This design was run with a modified .lib file in place of the original IHP SG13G2 PDK's. Gate delays, capacitances and power were changed (see the excerpt below), so these are not the results of the original IHP SG13G2. The PDK's .lef, .gds and wire RC files are unchanged.

==> src/rtl/idma_arb_pkg.sv <==
// Shared types and helpers for the iDMA legalizer arbiter.
// The optional priority feature is enabled with IDMA_ARB_PRIO_EN.
package idma_arb_pkg;

   typedef enum logic [1:0] {
      ARB   = 2'd0,
      HOLD  = 2'd1,
      STALL = 2'd2
   } arb_state_e;

   localparam int unsigned OnehotW = 32;

   // One-hot of id, or zero when id is outside the requester range.
   function automatic logic [OnehotW-1:0] onehot(input int unsigned id, input int unsigned num_req);
      logic [OnehotW-1:0] v;
      if ((id < num_req) && (id < OnehotW)) begin
         v = {{(OnehotW-1){1'b0}}, 1'b1} << id;
      end else begin
         v = {OnehotW{1'b0}};
      end
      return v;
   endfunction

endpackage

==> src/rtl/idma_legalizer_id_fifo.sv <==
// Owner-ID FIFO for in-flight legalizer transfers, plus its protocol checker.
// Exposes the one-hot OR of all live IDs so a kill can report every aborted owner.
module idma_legalizer_id_fifo_chk (
   input logic clk,
   input logic rst,
   input logic push,
   input logic pop,
   input logic full,
   input logic empty
);

   // A completion without an outstanding transfer means the legalizer and arbiter disagree.
   a_no_pop_empty : assert property (@(posedge clk) disable iff (rst) !(pop && empty))
      else $error("id_fifo: pop while empty");

   // The arbiter never issues more transfers than it can track.
   a_no_push_full : assert property (@(posedge clk) disable iff (rst) !(push && full && !pop))
      else $error("id_fifo: push while full");

endmodule

module idma_legalizer_id_fifo
   import idma_arb_pkg::*;
#(
   parameter int unsigned Depth   = 4,
   parameter int unsigned IdWidth = 2,
   parameter int unsigned NumIds  = 4,
   parameter int unsigned CntW    = $clog2(Depth + 1)
) (
   input  logic               clk,
   input  logic               rst,
   input  logic               flush,
   input  logic               push,
   input  logic [IdWidth-1:0] id_in,
   input  logic               pop,
   output logic               full,
   output logic               empty,
   output logic [IdWidth-1:0] head,
   output logic [CntW-1:0]    count,
   output logic [NumIds-1:0]  live_mask
);

   localparam int unsigned PtrW = (Depth > 1) ? $clog2(Depth) : 1;

   logic [IdWidth-1:0] mem [Depth];
   logic [PtrW-1:0]    wr_ptr;
   logic [PtrW-1:0]    rd_ptr;
   logic               do_push;
   logic               do_pop;
   logic [PtrW:0]      slot;

   function automatic logic [PtrW-1:0] ptr_inc(input logic [PtrW-1:0] p);
      logic [PtrW-1:0] n;
      if (p == PtrW'(Depth - 1)) begin
         n = '0;
      end else begin
         n = p + PtrW'(1);
      end
      return n;
   endfunction

   assign full    = (count == CntW'(Depth));
   assign empty   = (count == '0);
   assign head    = mem[rd_ptr];
   assign do_push = push & ~full;
   assign do_pop  = pop & ~empty;

   // Storage, pointers and occupancy.
   always_ff @(posedge clk) begin
      if (rst) begin
         wr_ptr <= '0;
         rd_ptr <= '0;
         count  <= '0;
         for (int i = 0; i < int'(Depth); i++) begin
            mem[i] <= '0;
         end
      end else if (flush) begin
         wr_ptr <= '0;
         rd_ptr <= '0;
         count  <= '0;
      end else begin
         if (do_push) begin
            mem[wr_ptr] <= id_in;
            wr_ptr      <= ptr_inc(wr_ptr);
         end
         if (do_pop) begin
            rd_ptr <= ptr_inc(rd_ptr);
         end
         count <= count + CntW'(do_push) - CntW'(do_pop);
      end
   end

   // OR of one-hot owners over the occupied slots, oldest first.
   always_comb begin
      live_mask = '0;
      slot      = '0;
      for (int k = 0; k < int'(Depth); k++) begin
         slot = {1'b0, rd_ptr} + (PtrW+1)'(k);
         slot = (slot >= (PtrW+1)'(Depth)) ? (slot - (PtrW+1)'(Depth)) : slot;
         live_mask = live_mask |
                     ((CntW'(k) < count) ? NumIds'(onehot(32'(mem[slot[PtrW-1:0]]), NumIds)) : '0);
      end
   end

   idma_legalizer_id_fifo_chk u_chk (
      .clk   (clk),
      .rst   (rst),
      .push  (push),
      .pop   (pop),
      .full  (full),
      .empty (empty)
   );

endmodule

==> src/rtl/idma_legalizer_arbiter.sv <==
// Round-robin arbiter sharing one iDMA legalizer among NumReq request sources.
// Define IDMA_ARB_PRIO_EN to add prio_i: high-priority requesters win round-robin among themselves.
module idma_legalizer_arbiter
   import idma_arb_pkg::*;
#(
   parameter int unsigned NumReq         = 4,
   parameter int unsigned MaxOutstanding = 4,
   parameter type         idma_req_t     = logic,
   parameter int unsigned IdWidth        = $clog2(NumReq)
) (
   input  logic              clk_i,
   input  logic              rst_i,
   input  idma_req_t         req_i [NumReq],
   input  logic [NumReq-1:0] valid_i,
`ifdef IDMA_ARB_PRIO_EN
   input  logic [NumReq-1:0] prio_i,
`endif
   output logic [NumReq-1:0] ready_o,
   output idma_req_t         leg_req_o,
   output logic              leg_valid_o,
   input  logic              leg_ready_i,
   input  logic              leg_last_i,
   input  logic              kill_i,
   output logic [NumReq-1:0] done_o,
   output logic [NumReq-1:0] aborted_o,
   output logic              busy_o
);

   localparam int unsigned CntW = $clog2(MaxOutstanding + 1);

   arb_state_e         state;
   arb_state_e         state_next;
   logic [IdWidth-1:0] rr;
   logic [IdWidth-1:0] rr_next;
   logic [IdWidth-1:0] leg_id;
   logic [IdWidth-1:0] winner;
   logic [IdWidth:0]   slot;
   logic [IdWidth:0]   winner_inc;
   logic [NumReq-1:0]  cand;
   logic [NumReq-1:0]  done_next;
   logic [NumReq-1:0]  aborted_next;
   logic               found;
   logic               grant;
   logic               may_grant;
   logic               push;
   logic               pop;
   logic               full_after;

   logic               fifo_full;
   logic               fifo_empty;
   logic [IdWidth-1:0] fifo_head;
   logic [CntW-1:0]    fifo_count;
   logic [NumReq-1:0]  fifo_live;

   assign leg_valid_o = (state == HOLD);
   assign busy_o      = leg_valid_o | ~fifo_empty;

   // Grant decision, winner search and next-state logic.
   always_comb begin
      push = leg_valid_o & leg_ready_i & ~kill_i;
      pop  = leg_last_i & ~kill_i;

      if (fifo_full) begin
         full_after = ~pop | push;
      end else begin
         full_after = push & ~pop & (fifo_count == CntW'(MaxOutstanding - 1));
      end

      may_grant = ~kill_i & ~full_after &
                  ((state == ARB) | ((state == HOLD) & leg_ready_i));

`ifdef IDMA_ARB_PRIO_EN
      cand = (|(valid_i & prio_i)) ? (valid_i & prio_i) : valid_i;
`else
      cand = valid_i;
`endif

      found  = 1'b0;
      winner = '0;
      slot   = '0;
      for (int i = 0; i < int'(NumReq); i++) begin
         slot = {1'b0, rr} + (IdWidth+1)'(i);
         slot = (slot >= (IdWidth+1)'(NumReq)) ? (slot - (IdWidth+1)'(NumReq)) : slot;
         if (!found && cand[slot[IdWidth-1:0]]) begin
            found  = 1'b1;
            winner = slot[IdWidth-1:0];
         end else begin
            found  = found;
         end
      end

      grant      = may_grant & found;
      ready_o    = grant ? NumReq'(onehot(32'(winner), NumReq)) : '0;
      winner_inc = {1'b0, winner} + (IdWidth+1)'(1);
      rr_next    = (winner_inc == (IdWidth+1)'(NumReq)) ? '0 : winner_inc[IdWidth-1:0];

      done_next    = pop ? NumReq'(onehot(32'(fifo_head), NumReq)) : '0;
      aborted_next = kill_i ? (fifo_live | (leg_valid_o ? NumReq'(onehot(32'(leg_id), NumReq)) : '0))
                            : '0;

      state_next = state;
      if (kill_i) begin
         state_next = ARB;
      end else begin
         case (state)
            ARB: begin
               state_next = grant ? HOLD : ARB;
            end
            HOLD: begin
               if (leg_ready_i) begin
                  state_next = grant ? HOLD : (full_after ? STALL : ARB);
               end else begin
                  state_next = HOLD;
               end
            end
            STALL: begin
               state_next = pop ? ARB : STALL;
            end
            default: begin
               state_next = ARB;
            end
         endcase
      end
   end

   // State, output register, rr pointer and completion/abort pulses.
   always_ff @(posedge clk_i) begin
      if (rst_i) begin
         state     <= ARB;
         rr        <= '0;
         leg_id    <= '0;
         leg_req_o <= '0;
         done_o    <= '0;
         aborted_o <= '0;
      end else begin
         state     <= state_next;
         done_o    <= done_next;
         aborted_o <= aborted_next;
         if (grant) begin
            leg_req_o <= req_i[winner];
            leg_id    <= winner;
            rr        <= rr_next;
         end
      end
   end

   idma_legalizer_id_fifo #(
      .Depth   (MaxOutstanding),
      .IdWidth (IdWidth),
      .NumIds  (NumReq),
      .CntW    (CntW)
   ) u_id_fifo (
      .clk       (clk_i),
      .rst       (rst_i),
      .flush     (kill_i),
      .push      (push),
      .id_in     (leg_id),
      .pop       (pop),
      .full      (fifo_full),
      .empty     (fifo_empty),
      .head      (fifo_head),
      .count     (fifo_count),
      .live_mask (fifo_live)
   );

endmodule

==> config.mk <==
export PLATFORM = ihp-sg13g2
export DESIGN_NAME = idma_legalizer_arbiter
export DESIGN_NICKNAME = d
export VERILOG_FILES = /design/src/rtl/idma_arb_pkg.sv /design/src/rtl/idma_legalizer_id_fifo.sv /design/src/rtl/idma_legalizer_arbiter.sv
export SDC_FILE = /design/constraint.sdc
export NUM_CORES = 1
export LEC_CHECK = 0
export ABC_CLOCK_PERIOD_IN_PS = 1000
export BUFFER_PORTS_ARGS = -buffer_cell sg13g2_buf_2
export CAP_MARGIN = 20
export CORE_UTILIZATION = 25
export DETAILED_ROUTE_END_ITERATION = 7
export HOLD_SLACK_MARGIN = 0.1
export LIB_FILES = /design/modified/sg13g2_stdcell_typ_1p20V_25C.lib
export RECOVER_POWER = 25
export SYNTH_ARGS = -nofsm -noshare
export SYNTH_HDL_FRONTEND = slang
export SYNTH_SLANG_ARGS = --single-unit
==> constraint.sdc <==
create_clock -name clk_i -period 1 [get_ports clk_i]
set_input_delay 0.1 -clock clk_i [delete_from_list [all_inputs] [get_ports clk_i]]
set_output_delay 0.1 -clock clk_i [all_outputs]
set_load 0.005 [all_outputs]
==> ihp-sg13g2_excerpts/config.mk <==
# Excerpt of ihp-sg13g2/config.mk
# A value set with ?= is a default, which the design's own settings replace.
export DONT_USE_CELLS += \
sg13g2_lgcp_1 \
sg13g2_sighold \
sg13g2_slgcp_1 \
sg13g2_dfrbp_2
export MIN_ROUTING_LAYER    ?= Metal2
export MAX_ROUTING_LAYER    ?= Metal5
==> ihp-sg13g2_excerpts/tech.lef <==
# Excerpt of ihp-sg13g2/lef/sg13g2_tech.lef
LAYER Metal1
  TYPE ROUTING ;
  DIRECTION HORIZONTAL ;
  PITCH 0.42 ;
  WIDTH 0.16 ;
END Metal1
LAYER Metal2
  TYPE ROUTING ;
  DIRECTION VERTICAL ;
  PITCH 0.48 ;
  WIDTH 0.20 ;
END Metal2
LAYER Metal3
  TYPE ROUTING ;
  DIRECTION HORIZONTAL ;
  PITCH 0.42 ;
  WIDTH 0.20 ;
END Metal3
LAYER Metal4
  TYPE ROUTING ;
  DIRECTION VERTICAL ;
  PITCH 0.48 ;
  WIDTH 0.20 ;
END Metal4
LAYER Metal5
  TYPE ROUTING ;
  DIRECTION HORIZONTAL ;
  PITCH 0.42 ;
  WIDTH 0.20 ;
END Metal5
# Excerpt of ihp-sg13g2/lef/sg13g2_stdcell.lef
SITE CoreSite
  CLASS CORE ;
  SIZE 0.48 BY 3.78 ;
END CoreSite
==> ihp-sg13g2_excerpts/setRC.tcl <==
# Excerpt of ihp-sg13g2/setRC.tcl
# Resistance in kohm and capacitance in pF, per um of wire. Final timing uses extracted values instead.
set_layer_rc -layer Metal2 -resistance 2.53519E-03 -capacitance 1.69121E-04
set_layer_rc -layer Metal3 -resistance 1.54329E-03 -capacitance 1.82832E-04
set_layer_rc -layer Metal4 -resistance 6.31424E-04 -capacitance 1.66454E-04
set_layer_rc -layer Metal5 -resistance 6.84051E-04 -capacitance 8.57431E-05
set_wire_rc -signal -resistance 2.07259E-03 -capacitance 1.73072E-04
set_wire_rc -clock -resistance 2.48603E-03 -capacitance 1.44812E-04
==> ihp-sg13g2_excerpts/modified/cells.lib <==
/* modified .lib: these are not the original PDK's values */
/* An excerpt, not the whole library; the values are the modified ones that the flow read. Cells:
   for some kinds of gate, the type with the most total area after synthesis of the first run. Some
   cells of the worst setup path after layout of the first run are included. Some of that path's
   arcs have their delay table, with only the index points near the path's slews and loads. Where
   several tables fit an arc's edges, the slowest sets its delay; tables that set no delay on this
   path are left out. The other tables are samples, cut to their first index points. Other cells,
   attributes and tables are omitted. */
/* /design/modified/sg13g2_stdcell_typ_1p20V_25C.lib (modified) */
library (sg13g2_stdcell_typ_1p20V_25C) {
  delay_model : table_lookup;
  capacitive_load_unit (1,pf);
  leakage_power_unit : "1pW";
  time_unit : "1ns";
  voltage_unit : "1V";
  nom_voltage : 1.2;
  power_lut_template (POWER_7x7ds1) {
    variable_1 : input_transition_time;
    variable_2 : total_output_net_capacitance;
  }
  lu_table_template (TIMING_DELAY_7x7ds1) {
    variable_1 : input_net_transition;
    variable_2 : total_output_net_capacitance;
  }
  power_lut_template (passive_POWER_7x1ds1) {
    variable_1 : input_transition_time;
  }
  cell (sg13g2_a21oi_1) {
    area : 9.072;
    cell_leakage_power : 203.769;
    pin (Y) {
      direction : "output";
      function : "!((A1*A2)+B1)";
      timing () {
        related_pin : "A1";
        timing_sense : negative_unate;
        timing_type : combinational;
        cell_fall (TIMING_DELAY_7x7ds1) {
          index_1 ("0.0186, 0.0966, 0.174");
          index_2 ("0.001, 0.0234");
          values ( \
            "0.0256667, 0.0872801", \
            "0.0446112, 0.114587", \
            "0.0564631, 0.138603" \
          );
        }
      }
      internal_power () {
        related_pin : "B1";
        rise_power (POWER_7x7ds1) {
          index_1 ("0.0186, 0.0966, 0.174");
          index_2 ("0.001, 0.0234");
          values ( \
            "0.00266778, 0.00320006", \
            "0.00259707, 0.00290401", \
            "0.00278027, 0.00281295" \
          );
        }
      }
    }
    pin (A1) {
      direction : "input";
      capacitance : 0.00358656;
    }
    pin (A2) {
      direction : "input";
      capacitance : 0.00362889;
    }
    pin (B1) {
      direction : "input";
      capacitance : 0.00342517;
    }
  }
  cell (sg13g2_a221oi_1) {
    area : 14.5152;
    pin (Y) {
      direction : "output";
      function : "!((A1*A2)+(B1*B2)+C1)";
      timing () {
        related_pin : "A2";
        timing_sense : negative_unate;
        timing_type : combinational;
        when : "(A1 * B1 * !B2 * !C1)";
        cell_rise (TIMING_DELAY_7x7ds1) {
          index_1 ("0.0186, 0.0966, 0.174");
          index_2 ("0.001, 0.0234, 0.039");
          values ( \
            "0.0771037, 0.206881, 0.296081", \
            "0.0967772, 0.227372, 0.316706", \
            "0.110142, 0.242594, 0.332071" \
          );
        }
      }
    }
    pin (A1) {
      direction : "input";
      capacitance : 0.00353019;
    }
    pin (A2) {
      direction : "input";
      capacitance : 0.00357294;
    }
    pin (B1) {
      direction : "input";
      capacitance : 0.00348019;
    }
    pin (B2) {
      direction : "input";
      capacitance : 0.0035945;
    }
    pin (C1) {
      direction : "input";
      capacitance : 0.00339852;
    }
  }
  cell (sg13g2_and2_1) {
    area : 9.072;
    cell_leakage_power : 333.016;
    pin (X) {
      direction : "output";
      function : "(A*B)";
      timing () {
        related_pin : "B";
        timing_sense : positive_unate;
        timing_type : combinational;
        cell_fall (TIMING_DELAY_7x7ds1) {
          index_1 ("0.0186, 0.0966, 0.174");
          index_2 ("0.001, 0.0234");
          values ( \
            "0.0651315, 0.125043", \
            "0.103208, 0.164318", \
            "0.128114, 0.190653" \
          );
        }
      }
    }
    pin (A) {
      direction : "input";
      capacitance : 0.00289852;
    }
    pin (B) {
      direction : "input";
      capacitance : 0.00289118;
    }
  }
  cell (sg13g2_buf_8) {
    area : 23.5872;
    cell_leakage_power : 1981.09;
    pin (X) {
      direction : "output";
      function : "A";
      timing () {
        related_pin : "A";
        timing_sense : positive_unate;
        timing_type : combinational;
        cell_rise (TIMING_DELAY_7x7ds1) {
          index_1 ("0.0186, 0.0966, 0.174");
          index_2 ("0.001, 0.1872");
          values ( \
            "0.039668, 0.0913848", \
            "0.0665117, 0.119063", \
            "0.083976, 0.137922" \
          );
        }
      }
    }
    pin (A) {
      direction : "input";
      capacitance : 0.00813749;
    }
  }
  cell (sg13g2_dfrbpq_1) {
    area : 48.9888;
    cell_leakage_power : 1051.66;
    pin (Q) {
      direction : "output";
      function : "IQ";
      timing () {
        related_pin : "CLK";
        timing_sense : non_unate;
        timing_type : rising_edge;
        cell_rise (TIMING_DELAY_7x7ds1) {
          index_1 ("0.0186, 0.0966, 0.174");
          index_2 ("0.0234, 0.039, 0.0648");
          values ( \
            "0.208263, 0.24898, 0.316537", \
            "0.24412, 0.284946, 0.352167", \
            "0.268135, 0.308951, 0.376162" \
          );
        }
      }
    }
    pin (CLK) {
      direction : "input";
      capacitance : 0.0025758;
      internal_power () {
        rise_power (passive_POWER_7x1ds1) {
          index_1 ("0.0186, 0.0966");
          values ( \
            "0.00916884, 0.00884821" \
          );
        }
      }
    }
    pin (D) {
      direction : "input";
      capacitance : 0.00132025;
    }
    pin (RESET_B) {
      direction : "input";
      capacitance : 0.00473059;
    }
    ff (IQ,IQN) {
      clear : "RESET_B'";
      clocked_on : "CLK";
      next_state : "D";
    }
  }
  cell (sg13g2_inv_1) {
    area : 5.4432;
    cell_leakage_power : 117.816;
    pin (Y) {
      direction : "output";
      function : "!(A)";
      timing () {
        related_pin : "A";
        timing_sense : negative_unate;
        timing_type : combinational;
        cell_rise (TIMING_DELAY_7x7ds1) {
          index_1 ("0.0186, 0.0966");
          index_2 ("0.001, 0.0234, 0.039");
          values ( \
            "0.0197421, 0.081501, 0.123012", \
            "0.0382401, 0.122284, 0.165448" \
          );
        }
      }
    }
    pin (A) {
      direction : "input";
      capacitance : 0.00232263;
    }
  }
  cell (sg13g2_mux4_1) {
    area : 38.1024;
    cell_leakage_power : 948.549;
    pin (X) {
      direction : "output";
      function : "(A0*(!S0*!S1))+(A1*(S0*!S1))+(A2*(!S0*S1))+(A3*(S0*S1))";
      timing () {
        related_pin : "S0";
        timing_sense : negative_unate;
        timing_type : combinational;
        when : "(A2 * !A3 * S1)";
        cell_fall (TIMING_DELAY_7x7ds1) {
          index_1 ("0.0966, 0.174");
          index_2 ("0.001, 0.0234, 0.039");
          values ( \
            "0.236772, 0.318383, 0.359121", \
            "0.262282, 0.343804, 0.384099" \
          );
        }
      }
      internal_power () {
        related_pin : "S1";
        rise_power (POWER_7x7ds1) {
          index_1 ("0.0186, 0.0966, 0.174");
          index_2 ("0.001, 0.0234, 0.039");
          values ( \
            "0.0103367, 0.0107526, 0.0108161", \
            "0.0107445, 0.0112483, 0.0112813", \
            "0.0111225, 0.0115035, 0.0116036" \
          );
        }
      }
    }
    pin (A0) {
      direction : "input";
      capacitance : 0.00308846;
    }
    pin (A1) {
      direction : "input";
      capacitance : 0.00306331;
    }
    pin (A2) {
      direction : "input";
      capacitance : 0.00308697;
    }
    pin (A3) {
      direction : "input";
      capacitance : 0.00315552;
    }
    pin (S0) {
      direction : "input";
      capacitance : 0.00915615;
    }
    pin (S1) {
      direction : "input";
      capacitance : 0.00557004;
    }
  }
  cell (sg13g2_nand2b_1) {
    area : 9.072;
    cell_leakage_power : 176.207;
    pin (Y) {
      direction : "output";
      function : "!(!A_N*B)";
      timing () {
        related_pin : "A_N";
        timing_sense : positive_unate;
        timing_type : combinational;
        cell_rise (TIMING_DELAY_7x7ds1) {
          index_1 ("0.0186, 0.0966, 0.174");
          index_2 ("0.001, 0.0234, 0.039");
          values ( \
            "0.0333375, 0.0752403, 0.103094", \
            "0.0546823, 0.0969504, 0.124924", \
            "0.068144, 0.110799, 0.138728" \
          );
        }
      }
    }
    pin (A_N) {
      direction : "input";
      capacitance : 0.00260093;
    }
    pin (B) {
      direction : "input";
      capacitance : 0.00350943;
    }
  }
  cell (sg13g2_nor2_1) {
    area : 7.2576;
    cell_leakage_power : 193.212;
    pin (Y) {
      direction : "output";
      function : "!(A+B)";
      timing () {
        related_pin : "A";
        timing_sense : negative_unate;
        timing_type : combinational;
        cell_rise (TIMING_DELAY_7x7ds1) {
          index_1 ("0.0186, 0.0966, 0.174");
          index_2 ("0.001, 0.0234");
          values ( \
            "0.0310414, 0.127959", \
            "0.0485518, 0.15099", \
            "0.0580663, 0.171085" \
          );
        }
      }
    }
    pin (A) {
      direction : "input";
      capacitance : 0.0035576;
    }
    pin (B) {
      direction : "input";
      capacitance : 0.0034153;
    }
  }
  cell (sg13g2_o21ai_1) {
    area : 9.072;
    cell_leakage_power : 364.723;
    pin (Y) {
      direction : "output";
      function : "!((A1+A2)*B1)";
      timing () {
        related_pin : "A1";
        timing_sense : negative_unate;
        timing_type : combinational;
        cell_rise (TIMING_DELAY_7x7ds1) {
          index_1 ("0.0186, 0.0966, 0.174");
          index_2 ("0.001, 0.0234");
          values ( \
            "0.0541416, 0.181138", \
            "0.0772321, 0.207386", \
            "0.092246, 0.22985" \
          );
        }
      }
    }
    pin (A1) {
      direction : "input";
      capacitance : 0.003911;
    }
    pin (A2) {
      direction : "input";
      capacitance : 0.0038751;
    }
    pin (B1) {
      direction : "input";
      capacitance : 0.00372317;
    }
  }
  cell (sg13g2_or2_1) {
    area : 9.072;
    cell_leakage_power : 326.302;
    pin (X) {
      direction : "output";
      function : "(A+B)";
      timing () {
        related_pin : "A";
        timing_sense : positive_unate;
        timing_type : combinational;
        cell_rise (TIMING_DELAY_7x7ds1) {
          index_1 ("0.0186, 0.0966");
          index_2 ("0.001, 0.0234, 0.039");
          values ( \
            "0.0310017, 0.0672876, 0.0911757", \
            "0.0514417, 0.0880154, 0.111933" \
          );
        }
      }
    }
    pin (A) {
      direction : "input";
      capacitance : 0.00254281;
    }
    pin (B) {
      direction : "input";
      capacitance : 0.00236603;
    }
  }
  cell (sg13g2_tiehi) {
    area : 7.2576;
    cell_leakage_power : 103.938;
    pin (L_HI) {
      direction : "output";
      function : "1";
    }
  }
  cell (sg13g2_xnor2_1) {
    area : 14.5152;
    cell_leakage_power : 280.464;
    pin (Y) {
      direction : "output";
      function : "!(A^B)";
      timing () {
        related_pin : "A";
        timing_sense : non_unate;
        timing_type : combinational;
        cell_rise (TIMING_DELAY_7x7ds1) {
          index_1 ("0.0186, 0.0966");
          index_2 ("0.001, 0.0234, 0.039");
          values ( \
            "0.0353575, 0.12117, 0.179626", \
            "0.0532596, 0.142079, 0.200771" \
          );
        }
      }
    }
    pin (A) {
      direction : "input";
      capacitance : 0.00483474;
    }
    pin (B) {
      direction : "input";
      capacitance : 0.00437595;
    }
  }
}
The following results are with the modified .lib, not the original.
* Word-level counts from Yosys, hierarchy flattened *
Memory sizes are Yosys's and may differ from the RTL's. A register that Yosys moved wholly into a read port is not among the register bits.
Index checks and enable logic that the tools add are counted.

storage, ports and cells
  register bits after elaboration = 22
  memories kept = 1
  bits in writable memories = 8

memories
  name           depth  bits a word  read ports  clocked after memory_dff  wr ports  line                          source
  u_id_fifo.mem  4      2            5           1                         4         idma_legalizer_id_fifo.sv:45  logic [IdWidth-1:0] mem [Depth];

cells by class
  bitwise operators = 23
  shift operators = 7
  $lt $le $gt $ge = 17
  reduce and logical (&&, ||, !) cells = 12
  add/subtract/negate cells = 19
  muxes and demuxes = 54
  equal/unequal tests = 7

operators by type and width
  cell                                                        count
  two-way mux 2 bit                                           23
  << shifter 1 x 2 -> 4 bit, first input constant             7
  two-way mux 4 bit                                           6
  >= comparator 3 bit, second input constant                  7
  two-way mux 1 bit                                           19
  bitwise OR 4 bit                                            4
  subtractor 2 x 1 -> 2 bit, second input constant            8
  adder 2 x 2 -> 3 bit, second input constant                 4
  less-than comparator 2 x 3 -> 1 bit, second input constant  4
  AND 1 bit                                                   10
  binary-select mux 1 bit (select 2 bit)                      5
  adder 2 x 1 -> 3 bit, second input constant                 3
  OR reduction 2 bit                                          4
  == test 2 bit, second input constant                        3
  == test 3 bit, second input constant                        2
  >= comparator 2 x 3 -> 1 bit, second input constant         2
  less-than comparator 1 x 3 -> 1 bit, first input constant   2
  less-than comparator 2 x 3 -> 1 bit, first input constant   2
  one-hot mux 2 bit (3 select lines)                          1
  NOT 1 bit                                                   5
  adder 2 x 1 -> 2 bit, second input constant                 2
  adder 3 x 1 -> 3 bit                                        1
  == test 3 x 2 -> 1 bit, second input constant               1
  logical AND 1 bit                                           3
  other kinds (7)                                             11

* Longest topological paths before layout *
Gate-level depths: netlist of the first run.

  word-level depth = 18
  mapped depth = 8
  gate-level depth less buffers = 7

* Cells and area by module *
A second synthesis of the first run with hierarchy kept.

second synthesis, totals
  cells, all modules = 216
  area, all modules = 3,688.5 um^2

modules (own cells, without submodules)
  module                  cells each  area an instance (um^2)  times used
  idma_legalizer_id_fifo  120         2,168.1                  1
  idma_legalizer_arbiter  96          1,520.4                  1

* Worst setup path before layout of the first run *
No wires, ideal clock.

  path kind = reg2reg
  start point = reg u_id_fifo.count[1]
  end point = mem u_id_fifo.mem[1][1]
  path slack = 0.043 ns
  clock period less this slack = 0.957 ns
  arrival = 0.847 ns
  stages on the path, launching flop included = 8
  path buffers = 1
  path through = dfrbpq_1 buf_8 nor2_2 and2_1 nor3_2 nand3_1 mux2_1 and2_1

RTL lines
  item                    line                          source
  from (decl)             idma_legalizer_id_fifo.sv:39  output logic [CntW-1:0] count,
  from (signal assigned)  idma_legalizer_id_fifo.sv:89  count <= count + CntW'(do_push) - CntW'(do_pop);
  to (decl)               idma_legalizer_id_fifo.sv:45

* Worst setup path after layout of the first run *
  start point = reg u_id_fifo.rd_ptr[1]
  end point = reg aborted_o[3]

between the ends
  cells in the longest elaborated chain, start to end = 10
  elaborated cells between the ends (all ways) = 28
  those cells by class = add/sub (7); order compare (4); shift (4); mux (8); bitwise (4); memory (1)

ends and longest elaborated chain
  item                                                                     line                           source
  from (decl)                                                              idma_legalizer_id_fifo.sv:47   logic [PtrW-1:0] rd_ptr;
  from (signal assigned)                                                   idma_legalizer_id_fifo.sv:87   rd_ptr <= ptr_inc(rd_ptr);
  adder 2 x 1 -> 3 bit                                                     idma_legalizer_id_fifo.sv:98   slot = {1'b0, rd_ptr} + (PtrW+1)'(k);
  >= comparator 3 bit / subtractor 2 x 1 -> 2 bit (equally long branches)  idma_legalizer_id_fifo.sv:99   slot = (slot >= (PtrW+1)'(Depth)) ? (slot - (PtrW+1)'(Depth)) : slot;
  two-way mux 2 bit                                                        idma_legalizer_id_fifo.sv:99
  memory read (4 x 2 bit) *                                                n/a
  << shifter 1 x 2 -> 4 bit                                                idma_arb_pkg.sv:17             v = {{(OnehotW-1){1'b0}}, 1'b1} << id;
  two-way mux 4 bit                                                        idma_legalizer_id_fifo.sv:101  ((CntW'(k) < count) ? NumIds'(onehot(32'(mem[slot[PtrW-1:0]]), NumIds)) : '0);
  bitwise OR 4 bit (2 in series)                                           idma_legalizer_id_fifo.sv:100  live_mask = live_mask |
  bitwise OR 4 bit *                                                       idma_legalizer_id_fifo.sv:100
  bitwise OR 4 bit *                                                       idma_legalizer_arbiter.sv:98   aborted_next = kill_i ? (fifo_live | (leg_valid_o ? NumReq'(onehot(32'(leg_id), NumReq)) : '0))
  to (signal assigned)                                                     idma_legalizer_arbiter.sv:138  aborted_o <= aborted_next;
  to (decl)                                                                idma_legalizer_arbiter.sv:25   output logic [NumReq-1:0] aborted_o,

Every way passes the cells marked *; elsewhere a longest branch is shown, timed or not.
A chain may end at the register's enable or synchronous reset.

* Cells and area after synthesis of the first run, for the excerpt's cell types *
instances and area
  cell                           count  area of all instances (um^2)
  dfrbpq_1                       32     1,567.6
  mux4_1                         9      342.9
  a21oi_1                        16     145.2
  nor2_1                         20     145.2
  and2_1                         13     117.9
  a221oi_1                       8      116.1
  nand2b_1                       9      81.6
  inv_1                          14     76.2
  o21ai_1                        8      72.6
  xnor2_1                        5      72.6
  buf_8                          2      47.2
  or2_1                          4      36.3
  tiehi                          1      7.3
  types not in the excerpt (20)  76     821.8
  total                          217    3,650.5

* Slew, load and delay along the final worst setup path of the first run *
Loads are pin plus wire capacitance. Wire resistance can move a delay away from a plain table lookup.

launch
  path kind = reg2reg
  launch clock arrival = 0.1444 ns

arc by arc
  cell      timing arc  transitions  input wire delay (ns)  input slew (ns)  load (pF)  arc delay (ns)
  dfrbpq_1  CLK->Q      rise->rise   0.0000                 0.0254           0.0329     0.2359
  mux4_1    S0->X       rise->fall   0.0003                 0.1303           0.0181     0.3101
  and2_1    B->X        fall->fall   0.0002                 0.0882           0.0121     0.1293
  a221oi_1  A2->Y       fall->rise   0.0001                 0.0508           0.0064     0.1168
  a21oi_1   A1->Y       rise->fall   0.0001                 0.0949           0.0023     0.0484

end of the path
  arrival = 0.9854 ns
  required time = 1.0339 ns
  path slack = 0.0484 ns

The following results are with the modified .lib, not the original.
==> run metrics, run 1 <==
status=finished clean; DRC=0; FMAX=1050 MHz; Skew-Pair Late Insertion Delay=0.14 ns; clock buffer count from CTS=9; Metal3 wire len=3050 um; Critical Path Fanout Max=4; Reg2Reg Depth=4; # fillers=977; layout overhead on the synthesized area=20.4%; Root Buffer=buf_4; DRT Wirelength=6680 um; ANT nets after route=0; global-route wire length before repair=10,500 um; diode count=0; Yosys top cell area share=42.9%; clk buf depth=2; Crit. End Element=flop; Mapped Avg Cell Area=16.8 um2; Core Footprint=0.0141 mm2; Final WS setup=0.0484 ns; starting density of the core=25.9%; Hold EP=done_o[0]$_SDFF_PP0_; Post-Route Setup TNS=0 ns; Iter 0 DRT Violations=92; worst setup path category=reg -> reg; min-delay src=leg_last_i; flop-to-flop setup slack=0.05 ns; per-cell routed wire length=22.0 um; DR vias=1,715; count of different cell masters after synthesis=33; hold path depth=3; startpoint class of the critical path=flop; Non-Filler Instances=304; n_taps=0; RR Startpoint=u_id_fifo.rd_ptr[1]$_SDFFE_PP0P_; worst-margin pin slew=0.150 ns; crit path time final=0.952 ns; largest net degree at the start of global routing=9; routed wl Metal4=158 um; placed cells=284; RSZ-0062 raised after global routing=true; crit path DAT=0.99 ns; Tot GR Track Use=3.84%; Worst VDD drop=9550 uV; routability cong.=0.518; worst r2r dst=aborted_o[3]$_SDFF_PP0_; Mapped Cells=217; ratio of cells with drive above 1 in the final layout=16.1%; top cells by area, synth=dfrbpq_1 (43%), mux4_1 (9.4%), mux2_1 (5.0%), a21oi_1 (4.0%), nor2_1 (4.0%); CTS sink cnt=32; endpoints failing setup=0; drt first pass iters=4; Max-Cap Viols=0; io pins=28; vias per std cell=5.64; Slew Limit Fails=0; final net count=319; Core Util, Final=31.1%; wl on Metal2=3460 um; Die ar.=0.0243 mm2; FF+latch count, synth=32; CTS tree=built; Die Wd=156 um; max_slew headroom=94.0%; PortBufs=27; Worst-path clk slew=0.03 ns; Static Leak=1120 nW; Hold Crit Class=in -> reg; top sig layer=Metal4; largest area contributor in the netlist=dfrbpq_1; pwr dens=550 mW/mm2; Setup Skew=0.00208 ns; Synth Cell Area=0.00365 mm2; sequential fraction of the synthesis area=42.9%; Ys Warns=1; grt total ovfl=0; max-fanout violation count=0; initial antenna violation count=0; Std-Cell Rows=31; Die H=156 um; H-tree depth=3; vias in the first global route=1,707; worst path required time=1.03 ns; Final Cycle Share=95.2%; Final Hold Vio Count=0; overall power=2.42 mW; Setup Slack @ Placement=0.0403 ns; HPWL after DPL=5300 um
-- cell type report --
class | count | area, um2 | share of cell area, %
multi-input cells | 159 | 1890 | 43.0
flip-flops and latches | 32 | 1580 | 35.9
repair buffers | 57 | 479 | 10.9
tie cells | 32 | 232 | 5.28
clock buffers | 9 | 131 | 2.97
inverters | 15 | 88.9 | 2.02
-- metal layers --
metal	track usage, %	vias to the layer above
Metal2	9.36	750
Metal4	0	0
Metal3	6.32	25
Metal5	0	-
Metal1	-	940
-- critical path, cell delays in order (launching register included) --
cell,delay (ns)
dfrbpq_1,0.24
mux4_1,0.31
and2_1,0.13
a221oi_1,0.12
a21oi_1,0.05
-- cell usage after synthesis --
master	instances
nand2_2	1
nor3_2	1
nor3_1	11
inv_4	1
inv_1	14
and2_1	13
nand2b_2	1
a22oi_1	2
o21ai_1	8
buf_8	2
nor2b_1	12
buf_2	2
tiehi	1
nor2_1	20
dfrbpq_1	32
nand3b_1	3
nor4_1	2
xor2_1	1
nor2_2	1
buf_1	4
a21oi_1	16
a21o_1	2
mux4_1	9
nand3_1	7
xnor2_1	5
and3_1	1
buf_4	2
or2_1	4
mux2_1	10
nand2b_1	9
a221oi_1	8
nand2_1	11
or3_2	1
-- sequential cells by signal, indices dropped and copies added (netlist names), named ones only --
register and flops:
aborted_o 4, done_o 4, leg_id 2, leg_req_o 1
rr 2, state 2, u_id_fifo.count 3, u_id_fifo.mem 8
u_id_fifo.rd_ptr 2, u_id_fifo.wr_ptr 2
-- repair_timing --
action                                 in CTS  in global routing
resized for setup                           1                 14
gates cloned                                0                  0
hold buffers                                1                  0
endpoints found under the hold margin       5                  0
setup buffers                               3                  8
pin swaps                                   1                  7
setup endpoints to repair                   4                 13
-- logic make-up after synthesis --
logic type,synth area share (%)
AOI/OAI and AO/OA,10.4
buffers and inverters,5.77
and+or+nand+nor,23.9
muxes,14.4
DFF,42.9
other,0.199
xor gates and xnor gates,2.39
-- placed cells by master, fill, tap and decap left out, types with 7 or more instances in the layout --
cell / instances
o21ai_1: 8
nand2_1: 11
nand2b_1: 8
a221oi_1: 8
mux4_1: 9
a21oi_1: 16
dfrbpq_1: 27
buf_4: 9
buf_2: 22
nor3_1: 10
nand3_1: 7
and2_1: 13
buf_1: 33
nor2b_1: 11
nor2_1: 18
tiehi: 32
inv_1: 13
mux2_1: 10
-- stage by stage --
| step | hold slack [ns] | cell area (um2) |
|---|---|---|
| after floorplan | 0.143 | 3880 |
| after global placement | 0.227 | 4140 |
| after detailed placement | 0.230 | 4140 |
| after CTS | 0.129 | 4310 |
| after global routing | 0.141 | 4400 |
| final | 0.137 | 4400 |
-- report_power, final --
part | internal, mW | switching [mW]
Sequential | 1.47 | 0.00919
Combinational | 0.132 | 0.128
Clock | 0.414 | 0.263
Total | 2.01 | 0.401
-- worst max path at each step --
stage | cells past startpoint | end | from
floorplan | 7 | u_id_fifo.mem[1][1]$_SDFFCE_PN0P_ | u_id_fifo.count[1]$_SDFF_PP0_
global placement | 7 | u_id_fifo.mem[1][0]$_SDFFCE_PN0P_ | state[1]$_SDFF_PP0_
detailed placement | 7 | u_id_fifo.mem[1][0]$_SDFFCE_PN0P_ | state[0]$_SDFF_PP0_
CTS | 9 | ready_o[3] | u_id_fifo.count[0]$_SDFF_PP0_
global route | 8 | ready_o[3] | u_id_fifo.count[0]$_SDFF_PP0_
finish | 4 | aborted_o[3]$_SDFF_PP0_ | u_id_fifo.rd_ptr[1]$_SDFFE_PP0P_
Power figures use the tool's default switching activity.
==> inputs of run 2 (changes only) <==
--- a/config.mk
+++ b/config.mk
@@ -5,6 +5,7 @@
 export SDC_FILE = /design/constraint.sdc
 export NUM_CORES = 1
 export LEC_CHECK = 0
+export ABC_AREA = 1
 export ABC_CLOCK_PERIOD_IN_PS = 1000
 export BUFFER_PORTS_ARGS = -buffer_cell sg13g2_buf_2
 export CAP_MARGIN = 20
@@ -13,6 +14,7 @@
 export HOLD_SLACK_MARGIN = 0.1
 export LIB_FILES = /design/modified/sg13g2_stdcell_typ_1p20V_25C.lib
 export RECOVER_POWER = 25
+export SKIP_CTS_REPAIR_TIMING = 1
 export SYNTH_ARGS = -nofsm -noshare
 export SYNTH_HDL_FRONTEND = slang
 export SYNTH_SLANG_ARGS = --single-unit
The following results are with the modified .lib, not the original.
==> run metrics, run 2 <==
top cells by count, synth=nand2_1 (49), a21oi_1 (32), dfrbpq_1 (32), inv_1 (28), nor2_1 (22); RSZ-0062 raised after global routing=true; Biggest register=u_id_fifo.mem; Reg2Reg Depth=15; wl on Metal2=3850 um; Skew-Pair Late Insertion Delay=0.15 ns; simple-gate share of the synthesized area=34.3%; mux contribution to synthesized area=0%; DRT Wirelength=7380 um; worst setup path category=reg -> out; worst path required time=0.90 ns; routed wl Metal4=174 um; vias in the first global route=2,000; sw frac=24.9%; top_reg_cell synth=dfrbpq_1; Mapped Cells=289; status=finished with violations; layout overhead on the synthesized area=20.5%; Core Footprint=0.0150 mm2; Std-Cell Rows=32; Clk pwr share=23.8%; Static Leak=1200 nW; max reg flops=8; register share of total power=52.2%; H-tree depth=3; Die H=159 um; diode count=0; vias per std cell=5.47; CTS tree=built; Yosys top cell area share=40.7%; ratio of cells with drive above 1 in the final layout=23.3%; Hold Crit Class=in -> reg; startpoint class of the critical path=flop; FMAX=984 MHz; max-fanout violation count=0; clk buf depth=2; endpoints failing setup=2; Die ar.=0.0253 mm2; Gate power share=24.0%; max_slew headroom=92.1%; internal power=2.21 mW; Ys Warns=1; Root Buffer=buf_4; count of different cell masters after synthesis=29; worst-margin pin slew=0.198 ns; n_taps=0; global-route wire length before repair=11,600 um; CTS sink cnt=32; Metal3 wire len=3350 um; top-count cell post-synth=nand2_1; most frequent cells in the layout=nand2_1 (47), tiehi (32), a21oi_1 (30), dfrbpq_1 (26), inv_1 (25); Critical path origin=rr[0]$_SDFFE_PP0P_; synthesized-area fraction occupied by xor and xnor cells=1.13%; Critical path destination=ready_o[2]; Max-Cap Viols=0; routability cong.=0.536; per-cell routed wire length=19.7 um; largest area contributor in the netlist=dfrbpq_1; Mapped Avg Cell Area=13.3 um2; grt total ovfl=0; initial antenna violation count=0; Crit. End Element=primary output; top cells by area, synth=dfrbpq_1 (41%), nand2_1 (9.2%), a21oi_1 (7.5%), nand3_1 (4.2%), nor2_1 (4.1%); flop-to-flop setup slack=0.08 ns; Post-Route Setup TNS=-0.0214 ns; crit path DAT=0.92 ns; largest family of logic cells by synthesized area=simple AND/OR/NAND/NOR gates; Die Wd=159 um; crit path time final=1.02 ns; clock buffer count from CTS=9; Final Cycle Share=102%; failing checks=negative setup slack; io pins=28; FF+latch count, synth=32; Setup Skew=0.00556 ns; Slew Limit Fails=0; final net count=389; Compound-Gate Fraction of Synth Area=15.1%; HPWL after DPL=5940 um; worst r2r dst=rr[1]$_SDFFE_PP0P_; Final WS setup=-0.0161 ns; starting density of the core=25.7%; Iter 0 DRT Violations=89; Synth Cell Area=0.00385 mm2; RR Startpoint=rr[0]$_SDFFE_PP0P_; DRC=0; Final Hold Vio Count=0; Core Util, Final=31.0%; largest net degree at the start of global routing=9; most common cell after layout, fill and taps aside=nand2_1; Tot GR Track Use=4.03%; DR vias=2,045; Worst VDD drop=7190 uV; sequential fraction of the synthesis area=40.7%; Worst-path clk slew=0.03 ns; drt first pass iters=4; net switching power=0.736 mW; Largest regs=u_id_fifo.mem x8, aborted_o x4, done_o x4; Critical Path Fanout Max=7; ANT nets after route=0; PortBufs=27; pwr dens=635 mW/mm2
-- run 2: cell families after synthesis --
logic type / count (synthesis)
other: 1
DFF: 32
and+or+nand+nor: 152
buffers and inverters: 41
xor gates and xnor gates: 3
AOI/OAI and AO/OA: 60
-- run 2: area by class of cell --
class                           instances  area [um2]
Fill cell                            1025       10300
Tie cell                               32         232
Timing Repair Buffer                   48         435
Inverter                               38         269
Clock buffer                            9         131
Sequential cell                        32        1580
Multi-Input combinational cell        215        2000
-- run 2: worst min path at each step --
stage	start	to	cells past startpoint
6_report	leg_ready_i	state[0]$_SDFF_PP0_	3
5_1_grt	req_i[2]	leg_req_o$_SDFFE_PP0P_	4
4_1_cts	rst_i	rr[1]$_SDFFE_PP0P_	2
3_5_place_dp	rst_i	rr[1]$_SDFFE_PP0P_	2
3_3_place_gp	rst_i	leg_id[0]$_SDFFE_PP0P_	2
2_1_floorplan	kill_i	aborted_o[0]$_SDFF_PP0_	2
-- run 2: through the flow --
step	cell area, um2	std cells	total power [mW]	hold slack (ns)	setup slack [ns]
floorplan	4080	320	1.98	0.188	0.181
global placement	4340	355	2.12	0.229	0.0840
detailed placement	4340	355	2.13	0.230	0.0804
CTS	4470	364	2.84	0.0665	-0.0914
global route	4640	374	3.11	0.109	-0.0858
finish	4640	374	2.95	0.115	-0.0161
-- run 2: power groups by stage --
stage          Sequential [mW]  Combinational, mW  Clock, mW
5_1_grt                   1.54              0.781      0.782
6_report                  1.54              0.709      0.702
3_5_place_dp              1.54              0.583          0
3_3_place_gp              1.54              0.575          0
4_1_cts                   1.53              0.585      0.722
2_1_floorplan             1.53              0.444          0
-- run 2: layer usage --
metal	GRT usage (%)	part of all wire, %
Metal4	0	2.4
Metal3	6.83	45
Metal5	0	0
Metal2	9.59	52
-- run 2: worst max-delay path, stage by stage (launching register included) --
cell	delay [ns]
dfrbpq_2	0.19
buf_8	0.06
inv_16	0.02
nand2_2	0.02
nand2_2	0.04
nand2_2	0.04
nand3_1	0.07
nand2b_2	0.08
nor2b_2	0.07
nor2_2	0.07
nand2_2	0.04
inv_2	0.02
buf_2	0.05
